==> config.mk <==
export PLATFORM = asap7
export DESIGN_NAME = fir_coef_loader
export DESIGN_NICKNAME = d
export VERILOG_FILES = /design/src/rtl/fir_coef_loader.sv
export SDC_FILE = /design/constraint.sdc
export NUM_CORES = 1
export LEC_CHECK = 0
export ABC_AREA = 1
export BUFFER_PORTS_ARGS = -buffer_cell BUFx3_ASAP7_75t_R
export CORE_ASPECT_RATIO = 1.4
export CORE_MARGIN = 1
export CORE_UTILIZATION = 30
export CORNER = BC
export DETAILED_ROUTE_END_ITERATION = 10
export PLACE_DENSITY_LB_ADDON = 0.15
export SETUP_SLACK_MARGIN = 10.0
export SLEW_MARGIN = 40
export SYNTH_ARGS = -nofsm -noshare
export SYNTH_HDL_FRONTEND = slang
export SYNTH_SLANG_ARGS = --single-unit
export TNS_END_PERCENT = 10
==> constraint.sdc <==
# times in ps, capacitances in fF
create_clock -name clk -period 290 [get_ports clk]
set_input_delay 43.5 -clock clk [delete_from_list [all_inputs] [get_ports clk]]
set_output_delay 43.5 -clock clk [all_outputs]
set_load 5 [all_outputs]
==> src/rtl/fir_coef_loader.sv <==
// fir_coef_loader: assembles seven 16-bit FIR coefficients from an MCU byte
// stream into shadow registers and copies the whole set to the active outputs
// atomically on a filter sample boundary once a commit has been requested.
//
// Frame format: command byte {4'hA, index}. Index 0..6 is followed by a high
// data byte and a low data byte. Index 4'hF requests a commit. Anything else
// is a protocol error. A stalled frame is abandoned after TIMEOUT_CYCLES idle
// cycles between bytes.
module fir_coef_loader #(
  parameter int          NUM_TAPS       = 7,
  parameter logic [15:0] DEFAULT_COEF   = 16'd1000,
  parameter int          TIMEOUT_CYCLES = 1000
) (
  input  logic        clk,
  input  logic        rst,
  input  logic        wr_en,
  input  logic [7:0]  wr_data,
  input  logic        sample_tick,
  output logic [15:0] coef_0,
  output logic [15:0] coef_1,
  output logic [15:0] coef_2,
  output logic [15:0] coef_3,
  output logic [15:0] coef_4,
  output logic [15:0] coef_5,
  output logic [15:0] coef_6,
  output logic        commit_pending,
  output logic        coef_updated,
  output logic        frame_err
);

  localparam int             CNT_W    = $clog2(TIMEOUT_CYCLES);
  localparam logic [CNT_W-1:0] TO_LAST = CNT_W'(TIMEOUT_CYCLES - 1);
  localparam logic [3:0]     CMD_TAG  = 4'hA;
  localparam logic [3:0]     IDX_CMT  = 4'hF;
  localparam logic [3:0]     IDX_LAST = 4'(NUM_TAPS - 1);

  typedef enum logic [1:0] {
    S_IDLE   = 2'd0,
    S_GET_HI = 2'd1,
    S_GET_LO = 2'd2
  } state_t;

  state_t           r_state;
  state_t           w_state_next;
  logic [3:0]       r_index;
  logic [3:0]       w_index_next;
  logic [7:0]       r_hold;
  logic [7:0]       w_hold_next;
  logic [CNT_W-1:0] r_cnt;
  logic [CNT_W-1:0] w_cnt_next;
  logic             w_err;
  logic             w_commit_cmd;
  logic             w_shadow_we;
  logic             w_do_copy;

  logic             r_commit_pending;
  logic             r_coef_updated;
  logic             r_frame_err;

  logic [15:0]      r_shadow [NUM_TAPS];
  logic [15:0]      r_active [NUM_TAPS];

  // A copy happens only when a commit is already pending at the tick edge;
  // the active registers therefore see shadow values from before this edge.
  assign w_do_copy = sample_tick & r_commit_pending;

  // Frame decoder: next state, byte latches, timeout counter and event strobes.
  always_comb begin
    w_state_next = r_state;
    w_index_next = r_index;
    w_hold_next  = r_hold;
    w_cnt_next   = r_cnt;
    w_err        = 1'b0;
    w_commit_cmd = 1'b0;
    w_shadow_we  = 1'b0;

    case (r_state)
      S_IDLE: begin
        w_cnt_next = '0;
        if (wr_en) begin
          if (wr_data[7:4] != CMD_TAG) begin
            w_err = 1'b1;
          end else if (wr_data[3:0] <= IDX_LAST) begin
            w_index_next = wr_data[3:0];
            w_state_next = S_GET_HI;
          end else if (wr_data[3:0] == IDX_CMT) begin
            w_commit_cmd = 1'b1;
          end else begin
            w_err = 1'b1;
          end
        end
      end

      S_GET_HI: begin
        if (wr_en) begin
          // A byte in the final counted cycle still wins over the timeout.
          w_hold_next  = wr_data;
          w_state_next = S_GET_LO;
          w_cnt_next   = '0;
        end else if (r_cnt == TO_LAST) begin
          w_state_next = S_IDLE;
          w_err        = 1'b1;
          w_cnt_next   = '0;
        end else begin
          w_cnt_next = r_cnt + 1'b1;
        end
      end

      S_GET_LO: begin
        if (wr_en) begin
          w_shadow_we  = 1'b1;
          w_state_next = S_IDLE;
          w_cnt_next   = '0;
        end else if (r_cnt == TO_LAST) begin
          w_state_next = S_IDLE;
          w_err        = 1'b1;
          w_cnt_next   = '0;
        end else begin
          w_cnt_next = r_cnt + 1'b1;
        end
      end

      default: begin
        w_state_next = S_IDLE;
        w_cnt_next   = '0;
      end
    endcase
  end

  // Control registers: FSM state, latches, commit handshake and status pulses.
  always_ff @(posedge clk) begin
    if (rst) begin
      r_state          <= S_IDLE;
      r_index          <= '0;
      r_hold           <= '0;
      r_cnt            <= '0;
      r_commit_pending <= 1'b0;
      r_coef_updated   <= 1'b0;
      r_frame_err      <= 1'b0;
    end else begin
      r_state        <= w_state_next;
      r_index        <= w_index_next;
      r_hold         <= w_hold_next;
      r_cnt          <= w_cnt_next;
      r_frame_err    <= w_err;
      r_coef_updated <= w_do_copy;
      // A fresh commit request always leaves pending set, even if a copy of
      // the older request happens on this same edge.
      if (w_commit_cmd) begin
        r_commit_pending <= 1'b1;
      end else if (w_do_copy) begin
        r_commit_pending <= 1'b0;
      end
    end
  end

  genvar gi;
  generate
    for (gi = 0; gi < NUM_TAPS; gi++) begin : g_tap
      logic w_tap_we;
      assign w_tap_we = w_shadow_we && (r_index == 4'(gi));

      // Shadow coefficient: written only when a complete frame finishes.
      always_ff @(posedge clk) begin
        if (rst) begin
          r_shadow[gi] <= DEFAULT_COEF;
        end else if (w_tap_we) begin
          r_shadow[gi] <= {r_hold, wr_data};
        end
      end

      // Active coefficient: takes the shadow value on a committed sample tick.
      always_ff @(posedge clk) begin
        if (rst) begin
          r_active[gi] <= DEFAULT_COEF;
        end else if (w_do_copy) begin
          r_active[gi] <= r_shadow[gi];
        end
      end
    end
  endgenerate

  assign coef_0         = r_active[0];
  assign coef_1         = r_active[1];
  assign coef_2         = r_active[2];
  assign coef_3         = r_active[3];
  assign coef_4         = r_active[4];
  assign coef_5         = r_active[5];
  assign coef_6         = r_active[6];
  assign commit_pending = r_commit_pending;
  assign coef_updated   = r_coef_updated;
  assign frame_err      = r_frame_err;

endmodule

# Yosys cells after proc, flatten, opt, wreduce, memory -nomap -nowiden
# Memories as Yosys holds them, arrays and structs flattened.
# Index checks and enable logic that the tools add are counted.
[totals] register_bits=27 mem_bits_rw=224 in_bits=12 out_inout_bits=115 wordCells=120 mem_count=2
[op_classes] addsub=1 magnitude_cmp=1 n_eq_ne=14 muxes=63 n_bitwise=17 n_reduce_logical=15
[memory_table] memory="r_active" depth=7 width=16 read_ports=7 rd_ports_with_merged_regs=0 write_ports=7 line_no="61" rtl="logic [15:0] r_active [NUM_TAPS];"
[memory_table] memory="r_shadow" depth=7 width=16 read_ports=7 rd_ports_with_merged_regs=0 write_ports=7 line_no="60" rtl="logic [15:0] r_shadow [NUM_TAPS];"
[op_table] cell="2-to-1 mux 16 bit" n=14
[op_table] cell="2-to-1 mux 1 bit" n=41
[op_table] cell="OR 1 bit" n=14
[op_table] cell="equality test 4 x 3 -> 1 bit (second input constant)" n=3
[op_table] cell="2-to-1 mux 2 bit" n=6
[op_table] cell="adder 10 x 1 -> 10 bit (second input constant)" n=1
[op_table] cell="equality test 10 bit (second input constant)" n=1
[op_table] cell="equality test 4 x 2 -> 1 bit (second input constant)" n=2
[op_table] cell="logical AND 1 bit" n=7
[op_table] cell="!= test 2 bit (second input constant)" n=3
[op_table] cell="case mux 2 bit (3 select lines)" n=1
[op_table] cell="equality test 4 x 1 -> 1 bit (second input constant)" n=1
[op_table] cell="equality test 4 bit (second input constant)" n=1
[op_table] cell="less-or-equal comparator 4 x 3 -> 1 bit (second input constant)" n=1
[op_table] cell="logical NOT 4 bit" n=1
[op_table] cell="!= test 4 bit (second input constant)" n=1
[op_table] cell="AND reduction 4 bit" n=1
[op_table] cell="OR reduction 4 bit" n=1
[op_table] cell="AND reduction 3 bit" n=1
[op_table] cell="equality test 2 x 1 -> 1 bit (second input constant)" n=1
[op_table] cell="equality test 2 bit (second input constant)" n=1
[op_table] cell="logical NOT 2 bit" n=1
[op_table] cell="inverter 1 bit" n=2
[op_table] cell="case mux 1 bit (2 select lines)" n=1
[op_table] cell="4 further kinds" n=4

# Logic depth before layout (Yosys ltp)
# Gate-level depths: netlist of run 1.
[logic_depth] ltp_word=7 mapped_depth=8

# Worst setup path after synthesis of run 1
# No wires, ideal clock.
[synth_timing] path_kind="flip-flop to flip-flop" start="reg r_state[0]" end="mem r_shadow[3][0]" arrival_time_ps=162.8 t_required_ps=275.5 slack_ps=112.7 path_stages_with_launch=9 path_buffers=2 path_cell_list="DFFHQNx1 -> INVx2 -> NOR2x2 -> NAND2x2 -> NOR2x2 -> BUFx6f -> AO21x1 -> BUFx6f -> OAI21x1"
[synth_lines] element="start: declaration" line_no="43" rtl="state_t r_state;"
[synth_lines] element="start signal: assignment" line_no="141" rtl="r_state <= w_state_next;"
[synth_lines] element="end: declaration" line_no="60"

==> out/qor.log, run 1 <==
[critical_path] CP Data Arrival Time 303 ps
[critical_path] required time at the endpoint of the critical path 339 ps
[cts] TritonCTS Sinks 251
[run_status] run status complete, no violations
[die] initial standard-cell utilization of the core 30.4%
[route] Final Routed Wirelength 2960 µm
[route] DRC marker count from the first detailed-route iteration 139
[die] Top-Level Pins 127
[synth] largest cells by area after synthesis DFFHQNx1_ASAP7_75t_R, INVx1_ASAP7_75t_R, AO22x1_ASAP7_75t_R
[critical_path] series of cell instances along the critical path AND2x2 > INVx2 > NOR2x2 > AO21x1 > INVx1 > AOI21x1
[synth] area share of the leading cell type in the synthesized netlist 52.0%
[synth] area of the mapped netlist 141 µm²
[die] die span in x 20.3 µm
[sta] final hold slack 4.97 ps
[cells_and_area] final design utilization 34.6%
[cells_and_area] share of final-layout standard cells stronger than drive strength 1 19.5%
[placed_design] buffers added on ports 126
[cts] clock tree from TritonCTS done
[route] first drt pass iteration count 3
[cts] Post-CTS Setup Repair Bufs 0
[cts] buffer type at the clock tree root BUFx8_ASAP7_75t_R
[pwr] clock network power share 41.8%
[pwr] switching share of power 21.5%
[synth] Cell variety after synth 25
[cts] CTS Buffer Depth 3
[sta] worst slew margin relative to its limit 63.4%
[die] number of cell rows 94
[sta] number of hold-slack violations in the final timing report 0
[cells_and_area] Layout area overhead 13.8%
[cts] cells resized by post-CTS repair 0
[critical_path] Setup crit end kind register
[cts] clock-pin slew reported for the worst setup and hold paths after clock tree synthesis 16 ps
[die] overall die height 27.6 µm
[sta] final cycle utilization of the critical path 87.5%
[synth] Avg Cell Area, Syn 0.142 µm²
[synth] most common library cells after synthesis DFFHQNx1_ASAP7_75t_R, INVx1_ASAP7_75t_R, OAI21x1_ASAP7_75t_R, AO22x1_ASAP7_75t_R, AOI21x1_ASAP7_75t_R
[critical_path] delay contributed by the slowest stage of the critical path 51 ps
[die] die area 561 µm²
[pwr] Max rail drop VDD 6.41 mV
[critical_path] maximum fanout along the worst path 21
[sta] final setup vio count 0
[critical_path] type of the worst setup path register to register
[cts] Clock Latency Late Sink 64 ps
[sta] max-slew violation count 0
[sta] unrepaired setup endpoints after global routing no
[min_path] worst min-delay path category input pin to register
[route] vias per inst 6.47
[critical_path] startpoint kind of the worst setup timing path register
[route] remaining routing DRC violations 0
[sta] skew final 6.35 ps
[die] Core Box Area 463 µm²
[sta] Max Fclk 3940 MHz
[cells_and_area] Final nets 1,107
[route] overall via count from detail_route 8,349
[synth] synthesized instance count 990
[sta] fin crit period 254 ps
[critical_path] critical path's slowest cell AO21x1_ASAP7_75t_R
[global_routing] vias in the first global route 7,743
[synth] Synthesized Nets 1,002
[synth] post-synthesis sequential element count 251
[synth] ys flop type DFFHQNx1_ASAP7_75t_R
[pwr] total power draw 2.35 mW
[synth] count of warnings emitted by yosys 1
[pwr] combinational fraction of design power 2.8%
[route] antenna viol nets, final 0
[synth] ys async rst share 0%
[pwr] Switch Pwr 0.507 mW
[placed_design] placed instance area 154 µm²
[pwr] internal power 1.84 mW
[route] average wire length per cell after detail routing 2.30 µm
[cells_and_area] number of antenna repair diodes 0
[placed_design] weighted congestion at the end of routability-driven global placement 0.540
[pwr] Lkg Pwr 102 nW
[sta] transition time at the pin with the least slew margin 117 ps
[global_routing] wire length of the first global-routing pass 4460 µm
[synth] most frequently used cell type in the post-synthesis netlist DFFHQNx1_ASAP7_75t_R
[pwr] Seq pwr share 55.4%
[global_routing] gr ovfl total 0
[cts] H-tree lvl count 1
[run] count of maximum capacitance violations 0
[cts] Inserted Clock Buffers 14
[placed_design] DPL Wire Length 2110 µm
[cells_and_area] Final Instance Area 160 µm²
[synth] sequential share of the synthesized area 52.0%
[pwr] Power Density 14,700 nW/µm²
[synth] biggest area consumer among synthesized cells DFFHQNx1_ASAP7_75t_R
[global_routing] Tot GR Track Use 6.27%
[sta] Setup TNS 0 ps
[global_routing] maximum number of pins on one net before global-route repair 84
## power groups by stage
stage | Clock (mW) | Combinational (mW) | Sequential (mW)
6_report | 0.982 | 0.0656 | 1.30
5_1_grt | 1.04 | 0.0691 | 1.30
4_1_cts | 1.00 | 0.0662 | 1.30
3_5_place_dp | 0 | 0.0640 | 1.35
3_3_place_gp | 0 | 0.0641 | 1.35
2_1_floorplan | 0 | 0.0511 | 1.35
## path summary, 6_finish.rpt
kind	from	end	slack (ps)	cells past startpoint
min	wr_en	r_state[0]$_SDFFE_PP0P_	5	4
max reg2reg	r_index[2]$_SDFFE_PP0P_	r_shadow[1][9]$_SDFFCE_PN1P_	36	6
min reg2reg	r_shadow[0][3]$_SDFFCE_PN1P_	r_active[0][3]$_SDFFCE_PN1P_	33	1
max	r_index[2]$_SDFFE_PP0P_	r_shadow[1][9]$_SDFFCE_PN1P_	36	6
## worst max-delay path, delay by kind of cell, from the launching register on
| kind | cells | cell delay [ps] |
|---|---|---|
| flops | 1 | 45 |
| buf+inv | 2 | 56 |
| compound gates | 2 | 66 |
| simple gates | 2 | 65 |
## layout by cell type (no fill, tap or decap), types with 26 or more instances in the layout
cell and count:
AO22x1_ASAP7_75t_R 70, NAND3x1_ASAP7_75t_R 26, AOI21x1_ASAP7_75t_R 52, AOI22x1_ASAP7_75t_R 42, DFFHQNx1_ASAP7_75t_R 251, INVx1_ASAP7_75t_R 226
OAI21x1_ASAP7_75t_R 75, OR4x1_ASAP7_75t_R 51, BUFx3_ASAP7_75t_R 138, AND3x1_ASAP7_75t_R 38
## timing repair
action,in CTS,in global routing
hold buffers,7,2
setup endpoints to repair,0,0
endpoints found under the hold margin,15,2
## state kept, by name (all words and copies together), names as in the netlist
signal          cells
coef_updated        1
commit_pending      1
frame_err           1
r_active          112
r_cnt              10
r_hold              8
r_index             4
r_shadow          112
r_state             2
## cells by family (layout without fill, tap and decap cells)
family / after synthesis / in the layout / synth area share, %
AO/OA/AOI/OAI: 264 / 264 / 23.1
XOR/XNOR: 2 / 2 / 0.228
buffers and inverters: 295 / 407 / 10.8
flip-flops: 251 / 251 / 52.0
AND/OR/NAND/NOR: 178 / 178 / 13.8
## layer usage
| metal | share of wire [%] | up-vias | global-route usage [%] | wire [µm] |
|---|---|---|---|---|
| M1 | - | 3449 | - | - |
| M2 | 45 | 4550 | 15.5 | 1330 |
| M3 | 47 | 280 | 12.2 | 1390 |
| M4 | 5.3 | 70 | 1.40 | 158 |
| M5 | 3.0 | 0 | 1.56 | 88 |
| M6 | 0 | 0 | 0 | 0 |
| M7 | 0 | - | 0 | 0 |
## through the flow
step                cells  setup WS [ps]
finish               1290           36.4
global route         1290           24.6
CTS                  1288           34.6
detailed placement   1258           33.1
global placement     1258           36.9
floorplan             990            113
## area by class of cell
| class | instances | area, µm² |
|---|---|---|
| fillers | 2219 | 303 |
| flip-flops and latches | 251 | 73.2 |
| multi-input cells | 444 | 52.3 |
| repair buffers | 150 | 13.2 |
| inverters | 234 | 10.4 |
| clock buffers | 22 | 5.54 |
| well taps | 188 | 5.48 |
| clock inverters | 1 | 0.0729 |
(Power assumes the default switching activity.)
==> run 2, diff against run 1 <==
- CORE_UTILIZATION: 30 -> 51
==> run 2 against run 1 <==
  * Global-route usage grew 2.6 points
  * Count of clock-buffer cells in the layout rose by 24
  * Via count is 1.9% higher
  * Critical path type unchanged
  * Critical endpoint is now r_shadow[1][7]$_SDFFCE_PN1P_
  * Largest cell class unchanged
  * Largest power group unchanged
==> out/qor.log, run 2 (synthesis results as in run 1) <==
[route] overall via count from detail_route 8,504 [was 8,349]
[cts] TritonCTS Sinks 251 [unchanged]
[cells_and_area] share of final-layout standard cells stronger than drive strength 1 21.9% [was 19.5%]
[sta] fin crit period 254 ps [about the same]
[pwr] Power Density 15,100 nW/µm² [was 14,700 nW/µm²]
[global_routing] M3 Track Usage GR 18.1% [was 12.2%]
[pwr] Max rail drop VDD 4.72 mV [was 6.41 mV]
[route] DRC marker count from the first detailed-route iteration 149 [was 139]
[sta] skew final 6.49 ps [was 6.35 ps]
[route] vias per inst 6.65 [was 6.47]
[route] Final Routed Wirelength 2550 µm [was 2960 µm]
[cells_and_area] most common library cell in the layout ignoring fill and taps DFFHQNx1_ASAP7_75t_R [unchanged]
[cells_and_area] number of antenna repair diodes 0 [unchanged]
[min_path] worst min-delay path category input pin to register [unchanged]
[route] antenna viol nets, final 0 [unchanged]
[sta] transition time at the pin with the least slew margin 171 ps [was 117 ps]
[global_routing] vias in the first global route 8,073 [was 7,743]
[global_routing] wire length of the first global-routing pass 4070 µm [was 4460 µm]
[die] Core Box Area 272 µm² [was 463 µm²]
[critical_path] register-to-register setup slack 36 ps [about the same]
[global_routing] maximum number of pins on one net before global-route repair 73 [was 84]
[global_routing] M2 capacity usage during global routing 20.8% [was 15.5%]
[die] overall die height 21.7 µm [was 27.6 µm]
[sta] worst slew margin relative to its limit 46.7% [was 63.4%]
[sta] final cycle utilization of the critical path 87.5% [about the same]
[global_routing] M4 Use GR 1.97% [was 1.40%]
[sta] number of hold-slack violations in the final timing report 0 [unchanged]
[critical_path] start of the worst register-to-register path r_index[2]$_SDFFE_PP0P_ [unchanged]
[cts] buffer type at the clock tree root BUFx4_ASAP7_75t_R [was BUFx8_ASAP7_75t_R]
[cells_and_area] Layout area overhead 14.2% [was 13.8%]
[placed_design] DPL Wire Length 1820 µm [was 2110 µm]
[critical_path] maximum fanout along the worst path 21 [unchanged]
[die] initial standard-cell utilization of the core 51.8% [was 30.4%]
[die] Top-Level Pins 127 [unchanged]
[global_routing] Tot GR Track Use 8.89% [was 6.27%]
[die] die area 347 µm² [was 561 µm²]
[min_path] startpoint of the tightest hold check path sample_tick [was wr_en]
[min_path] worst hold stages 5 [was 4]
[cts] clock tree from TritonCTS done [unchanged]
[sta] Max Fclk 3940 MHz [about the same]
[placed_design] placement-stage worst setup slack 37.7 ps [was 33.1 ps]
[cts] Post-CTS Setup Repair Bufs 0 [unchanged]
[cells_and_area] Final nets 1,126 [was 1,107]
[critical_path] CP Data Arrival Time 312 ps [was 303 ps]
[die] number of cell rows 72 [was 94]
[placed_design] buffers added on ports 126 [unchanged]
[route] first drt pass iteration count 4 [was 3]
[cts] clock-pin slew reported for the worst setup and hold paths after clock tree synthesis 13 ps [was 16 ps]
[placed_design] weighted congestion at the end of routability-driven global placement 0.548 [was 0.540]
[global_routing] gr ovfl total 0 [unchanged]
[route] remaining routing DRC violations 0 [unchanged]
[run_status] run status complete, no violations [unchanged]
[cts] Clock Latency Late Sink 74 ps [was 64 ps]
[critical_path] depth of the worst register-to-register path 6 [unchanged]
[global_routing] layer with the highest usage after global routing M2 [unchanged]
[sta] final setup vio count 0 [unchanged]
[run] count of maximum capacitance violations 0 [unchanged]
[die] die span in x 16.0 µm [was 20.3 µm]
[cells_and_area] top flop regs r_active: 112 flops, r_shadow: 112 flops, r_cnt: 10 flops [unchanged]
[critical_path] Setup crit end kind register [unchanged]
[critical_path] required time at the endpoint of the critical path 348 ps [was 339 ps]
[sta] unrepaired setup endpoints after global routing no [unchanged]
[pwr] Lkg Pwr 103 nW [was 102 nW]
[sta] Setup TNS 0 ps [unchanged]
[cts] Inserted Clock Buffers 27 [was 14]
[cts] H-tree lvl count 1 [unchanged]
[critical_path] capturing point of the worst reg2reg path r_shadow[1][7]$_SDFFCE_PN1P_ [was r_shadow[1][9]$_SDFFCE_PN1P_]
[sta] max-slew violation count 0 [unchanged]
[cells_and_area] Fill cells 1,472 [was 2,219]
[min_path] Endpoint, Worst Hold commit_pending$_SDFFE_PP0P_ [was r_state[0]$_SDFFE_PP0P_]
[critical_path] startpoint kind of the worst setup timing path register [unchanged]
[critical_path] type of the worst setup path register to register [unchanged]
[cts] CTS Buffer Depth 3 [unchanged]
[route] average wire length per cell after detail routing 1.99 µm [was 2.30 µm]
[cells_and_area] commonest non-fill, non-tap cells in the layout DFFHQNx1_ASAP7_75t_R, INVx1_ASAP7_75t_R, BUFx3_ASAP7_75t_R, OAI21x1_ASAP7_75t_R, AO22x1_ASAP7_75t_R [unchanged]
[sta] worst setup margin 36.2 ps [was 36.4 ps]
run 2: worst max-delay path by stage:
| stage | from | to |
|---|---|---|
| global route | r_index[2]$_SDFFE_PP0P_ | r_shadow[1][7]$_SDFFCE_PN1P_ |
| floorplan | r_state[0]$_SDFFE_PP0P_ | r_shadow[3][0]$_SDFFCE_PN0P_ |
| global placement | rst | r_shadow[1][5]$_SDFFCE_PN1P_ |
| finish | r_index[2]$_SDFFE_PP0P_ | r_shadow[1][7]$_SDFFCE_PN1P_ |
| detailed placement | rst | r_shadow[1][5]$_SDFFCE_PN1P_ |
| CTS | r_index[2]$_SDFFE_PP0P_ | r_shadow[1][7]$_SDFFCE_PN1P_ |
run 2: critical path, stage by stage (launching register included):
cell and delay (ps):
DFFHQNx1_ASAP7_75t_R 43, AND2x2_ASAP7_75t_R 40, INVx2_ASAP7_75t_R 14, NOR2x2_ASAP7_75t_R 28
AO21x1_ASAP7_75t_R 50, INVx1_ASAP7_75t_R 42, AOI21x1_ASAP7_75t_R 16
run 2: power by group:
part / internal (mW) / switching (mW) / total [mW]
clock: 0.585 / 0.463 / 1.05
sequential: 1.30 / 0.00109 / 1.31
combinational: 0.0160 / 0.0508 / 0.0668
run 2: what timing repair did:
action | 4_1_cts | 5_1_grt
hold endpoints to repair | 31 | 5
gates resized for setup | 0 | 0
hold buffers | 14 | 3
run 2: stage by stage:
stage | cells | total power, mW | instance area, µm² | hold slack, ps | utilization [%]
final | 1279 | 2.42 | 161 | 3.10 | 59.1
after CTS | 1276 | 2.43 | 160 | 0.357 | 59.0
after floorplan | 990 | 1.40 | 141 | 34.0 | -
after global routing | 1279 | 2.47 | 161 | 0.551 | 59.1
after global placement | 1212 | 1.41 | 152 | 34.8 | 56.0
after detailed placement | 1212 | 1.41 | 152 | 35.0 | 56.0
run 2: final cells by class:
cell class | count | area (µm²) | area share, %
well taps | 144 | 4.20 | 2.61
repair buffers | 156 | 13.5 | 8.37
clock inverters | 4 | 0.335 | 0.209
clock buffers | 46 | 6.81 | 4.24
flip-flops and latches | 251 | 73.2 | 45.5
multi-input cells | 444 | 52.3 | 32.6
inverters | 234 | 10.4 | 6.47
run 2: layer usage:
metal  wire (µm)  share of wire [%]
M7             0                  0
M6             2              0.078
M5            91                3.6
M4           153                6.0
M3          1230                 48
M2          1070                 42
==> run 3, diff against run 2 <==
- CTS_BUF_LIST: unset -> BUFx2_ASAP7_75t_R BUFx4_ASAP7_75t_R BUFx8_ASAP7_75t_R
==> run 3 against run 2 <==
  * Clock power barely moved
  * Worst setup slack improved by 1.0 ps
  * Final area barely moved
  * Clock skew fell by 1.1 ps
  * Critical endpoint unchanged
  * Largest cell class unchanged
  * Largest power group unchanged
  * Highest routed layer is now M5
==> out/qor.log, run 3 (synthesis results as in run 1) <==
[run_status] run status complete, no violations [unchanged]
[route] antenna viol nets, final 0 [unchanged]
[cells_and_area] number of antenna repair diodes 0 [unchanged]
[cells_and_area] most common library cell in the layout ignoring fill and taps DFFHQNx1_ASAP7_75t_R [unchanged]
[sta] number of hold-slack violations in the final timing report 0 [unchanged]
[die] Core Box Area 272 µm² [unchanged]
[global_routing] wire length of the first global-routing pass 4080 µm [was 4070 µm]
[critical_path] register-to-register setup slack 37 ps [was 36 ps]
[cts] buffer type at the clock tree root BUFx4_ASAP7_75t_R [unchanged]
[cells_and_area] commonest non-fill, non-tap cells in the layout DFFHQNx1_ASAP7_75t_R, INVx1_ASAP7_75t_R, BUFx3_ASAP7_75t_R, OAI21x1_ASAP7_75t_R, AO22x1_ASAP7_75t_R [unchanged]
[cts] TritonCTS Sinks 251 [unchanged]
[route] Final Routed Wirelength 2550 µm [about the same]
[route] DRC marker count from the first detailed-route iteration 138 [was 149]
[critical_path] startpoint kind of the worst setup timing path register [unchanged]
[critical_path] required time at the endpoint of the critical path 348 ps [about the same]
[placed_design] DPL Wire Length 1820 µm [unchanged]
[min_path] worst min-delay path category input pin to register [unchanged]
[critical_path] type of the worst setup path register to register [unchanged]
[pwr] Lkg Pwr 103 nW [about the same]
[global_routing] gr ovfl total 0 [unchanged]
[cts] Inserted Clock Buffers 27 [unchanged]
[global_routing] Tot GR Track Use 8.90% [was 8.89%]
[route] remaining routing DRC violations 0 [unchanged]
[cells_and_area] Layout area overhead 14.2% [about the same]
[die] number of cell rows 72 [unchanged]
[run] count of maximum capacitance violations 0 [unchanged]
[die] die span in x 16.0 µm [unchanged]
[sta] skew final 5.35 ps [was 6.49 ps]
[die] die area 347 µm² [unchanged]
[cts] H-tree lvl count 1 [unchanged]
[pwr] Max rail drop VDD 4.47 mV [was 4.72 mV]
[sta] Setup TNS 0 ps [unchanged]
[cts] cells resized by post-CTS repair 0 [unchanged]
[route] vias per inst 6.63 [was 6.65]
[sta] final cycle utilization of the critical path 87.2% [was 87.5%]
[cts] clock-pin slew reported for the worst setup and hold paths after clock tree synthesis 13 ps [about the same]
[cells_and_area] Final nets 1,125 [was 1,126]
[global_routing] vias in the first global route 8,075 [was 8,073]
[critical_path] CP Data Arrival Time 311 ps [was 312 ps]
[die] Top-Level Pins 127 [unchanged]
[critical_path] Setup crit end kind register [unchanged]
[cts] Clock Latency Late Sink 73 ps [was 74 ps]
[sta] final setup vio count 0 [unchanged]
[die] overall die height 21.7 µm [unchanged]
[pwr] Power Density 15,100 nW/µm² [about the same]
[route] first drt pass iteration count 3 [was 4]
[placed_design] weighted congestion at the end of routability-driven global placement 0.548 [unchanged]
[critical_path] maximum fanout along the worst path 21 [unchanged]
[sta] unrepaired setup endpoints after global routing no [unchanged]
[cts] CTS Buffer Depth 3 [unchanged]
[route] overall via count from detail_route 8,479 [was 8,504]
[die] initial standard-cell utilization of the core 51.8% [unchanged]
[placed_design] buffers added on ports 126 [unchanged]
[cells_and_area] top flop regs r_active: 112 flops, r_shadow: 112 flops, r_cnt: 10 flops [unchanged]
[sta] fin crit period 253 ps [was 254 ps]
[sta] transition time at the pin with the least slew margin 166 ps [was 171 ps]
[cells_and_area] share of final-layout standard cells stronger than drive strength 1 21.8% [was 21.9%]
[route] average wire length per cell after detail routing 1.99 µm [about the same]
[cells_and_area] Final Instance Area 161 µm² [about the same]
[placed_design] placed instance area 152 µm² [unchanged]
[global_routing] maximum number of pins on one net before global-route repair 73 [unchanged]
[sta] max-slew violation count 0 [unchanged]
[sta] worst slew margin relative to its limit 48.0% [was 46.7%]
[sta] Max Fclk 3960 MHz [was 3940 MHz]
[cts] clock tree from TritonCTS done [unchanged]
-- run 3: through the flow --
step           std cells  hold slack, ps  util [%]  power [mW]  setup WS, ps
2_1_floorplan        990            34.0         -        1.40           113
3_3_place_gp        1212            34.8      56.0        1.41          39.2
3_5_place_dp        1212            35.0      56.0        1.41          37.7
4_1_cts             1276           0.511      59.0        2.44          37.2
5_1_grt             1278          0.0170      59.1        2.48          29.8
6_report            1278            3.91      59.1        2.42          37.2
-- run 3: repair_timing --
action	CTS	global route
hold endpoints to repair	31	3
setup buffers	0	0
hold buffers	14	2
-- run 3: where the power goes --
group,internal (mW),leakage (nW),switching (mW)
sequential,1.30,37.9,0.00109
combinational,0.0157,58.7,0.0507
clock,0.590,6.01,0.461
total,1.91,103,0.513
-- run 3: final timing paths --
check,to,start,cells past startpoint
max reg2reg,r_shadow[1][7]$_SDFFCE_PN1P_,r_index[2]$_SDFFE_PP0P_,6
max,r_shadow[1][7]$_SDFFCE_PN1P_,r_index[2]$_SDFFE_PP0P_,6
min,commit_pending$_SDFFE_PP0P_,sample_tick,5
min reg2reg,r_active[6][5]$_SDFFCE_PN1P_,r_shadow[6][5]$_SDFFCE_PN1P_,1
-- run 3: final cells by class --
type,instances,area [µm²]
Fill cell,1475,111
Sequential cell,251,73.2
Multi-Input combinational cell,444,52.3
Timing Repair Buffer,155,13.4
Inverter,234,10.4
Clock buffer,43,6.69
Tap cell,144,4.20
Clock inverter,7,0.510
-- run 3: critical path, stage by stage, from the launching register on --
cell and delay, ps:
DFFHQNx1_ASAP7_75t_R 43, AND2x2_ASAP7_75t_R 40, INVx2_ASAP7_75t_R 14, NOR2x2_ASAP7_75t_R 28, AO21x1_ASAP7_75t_R 50, INVx1_ASAP7_75t_R 42, AOI21x1_ASAP7_75t_R 16
-- run 3: metal layers --
metal	up-vias	global-route usage (%)	wire, µm
M1	3499	-	-
M2	4595	20.8	1070
M3	296	18.1	1230
M4	89	2.09	158
M5	0	2.38	89
M6	0	0	0
M7	-	0	0
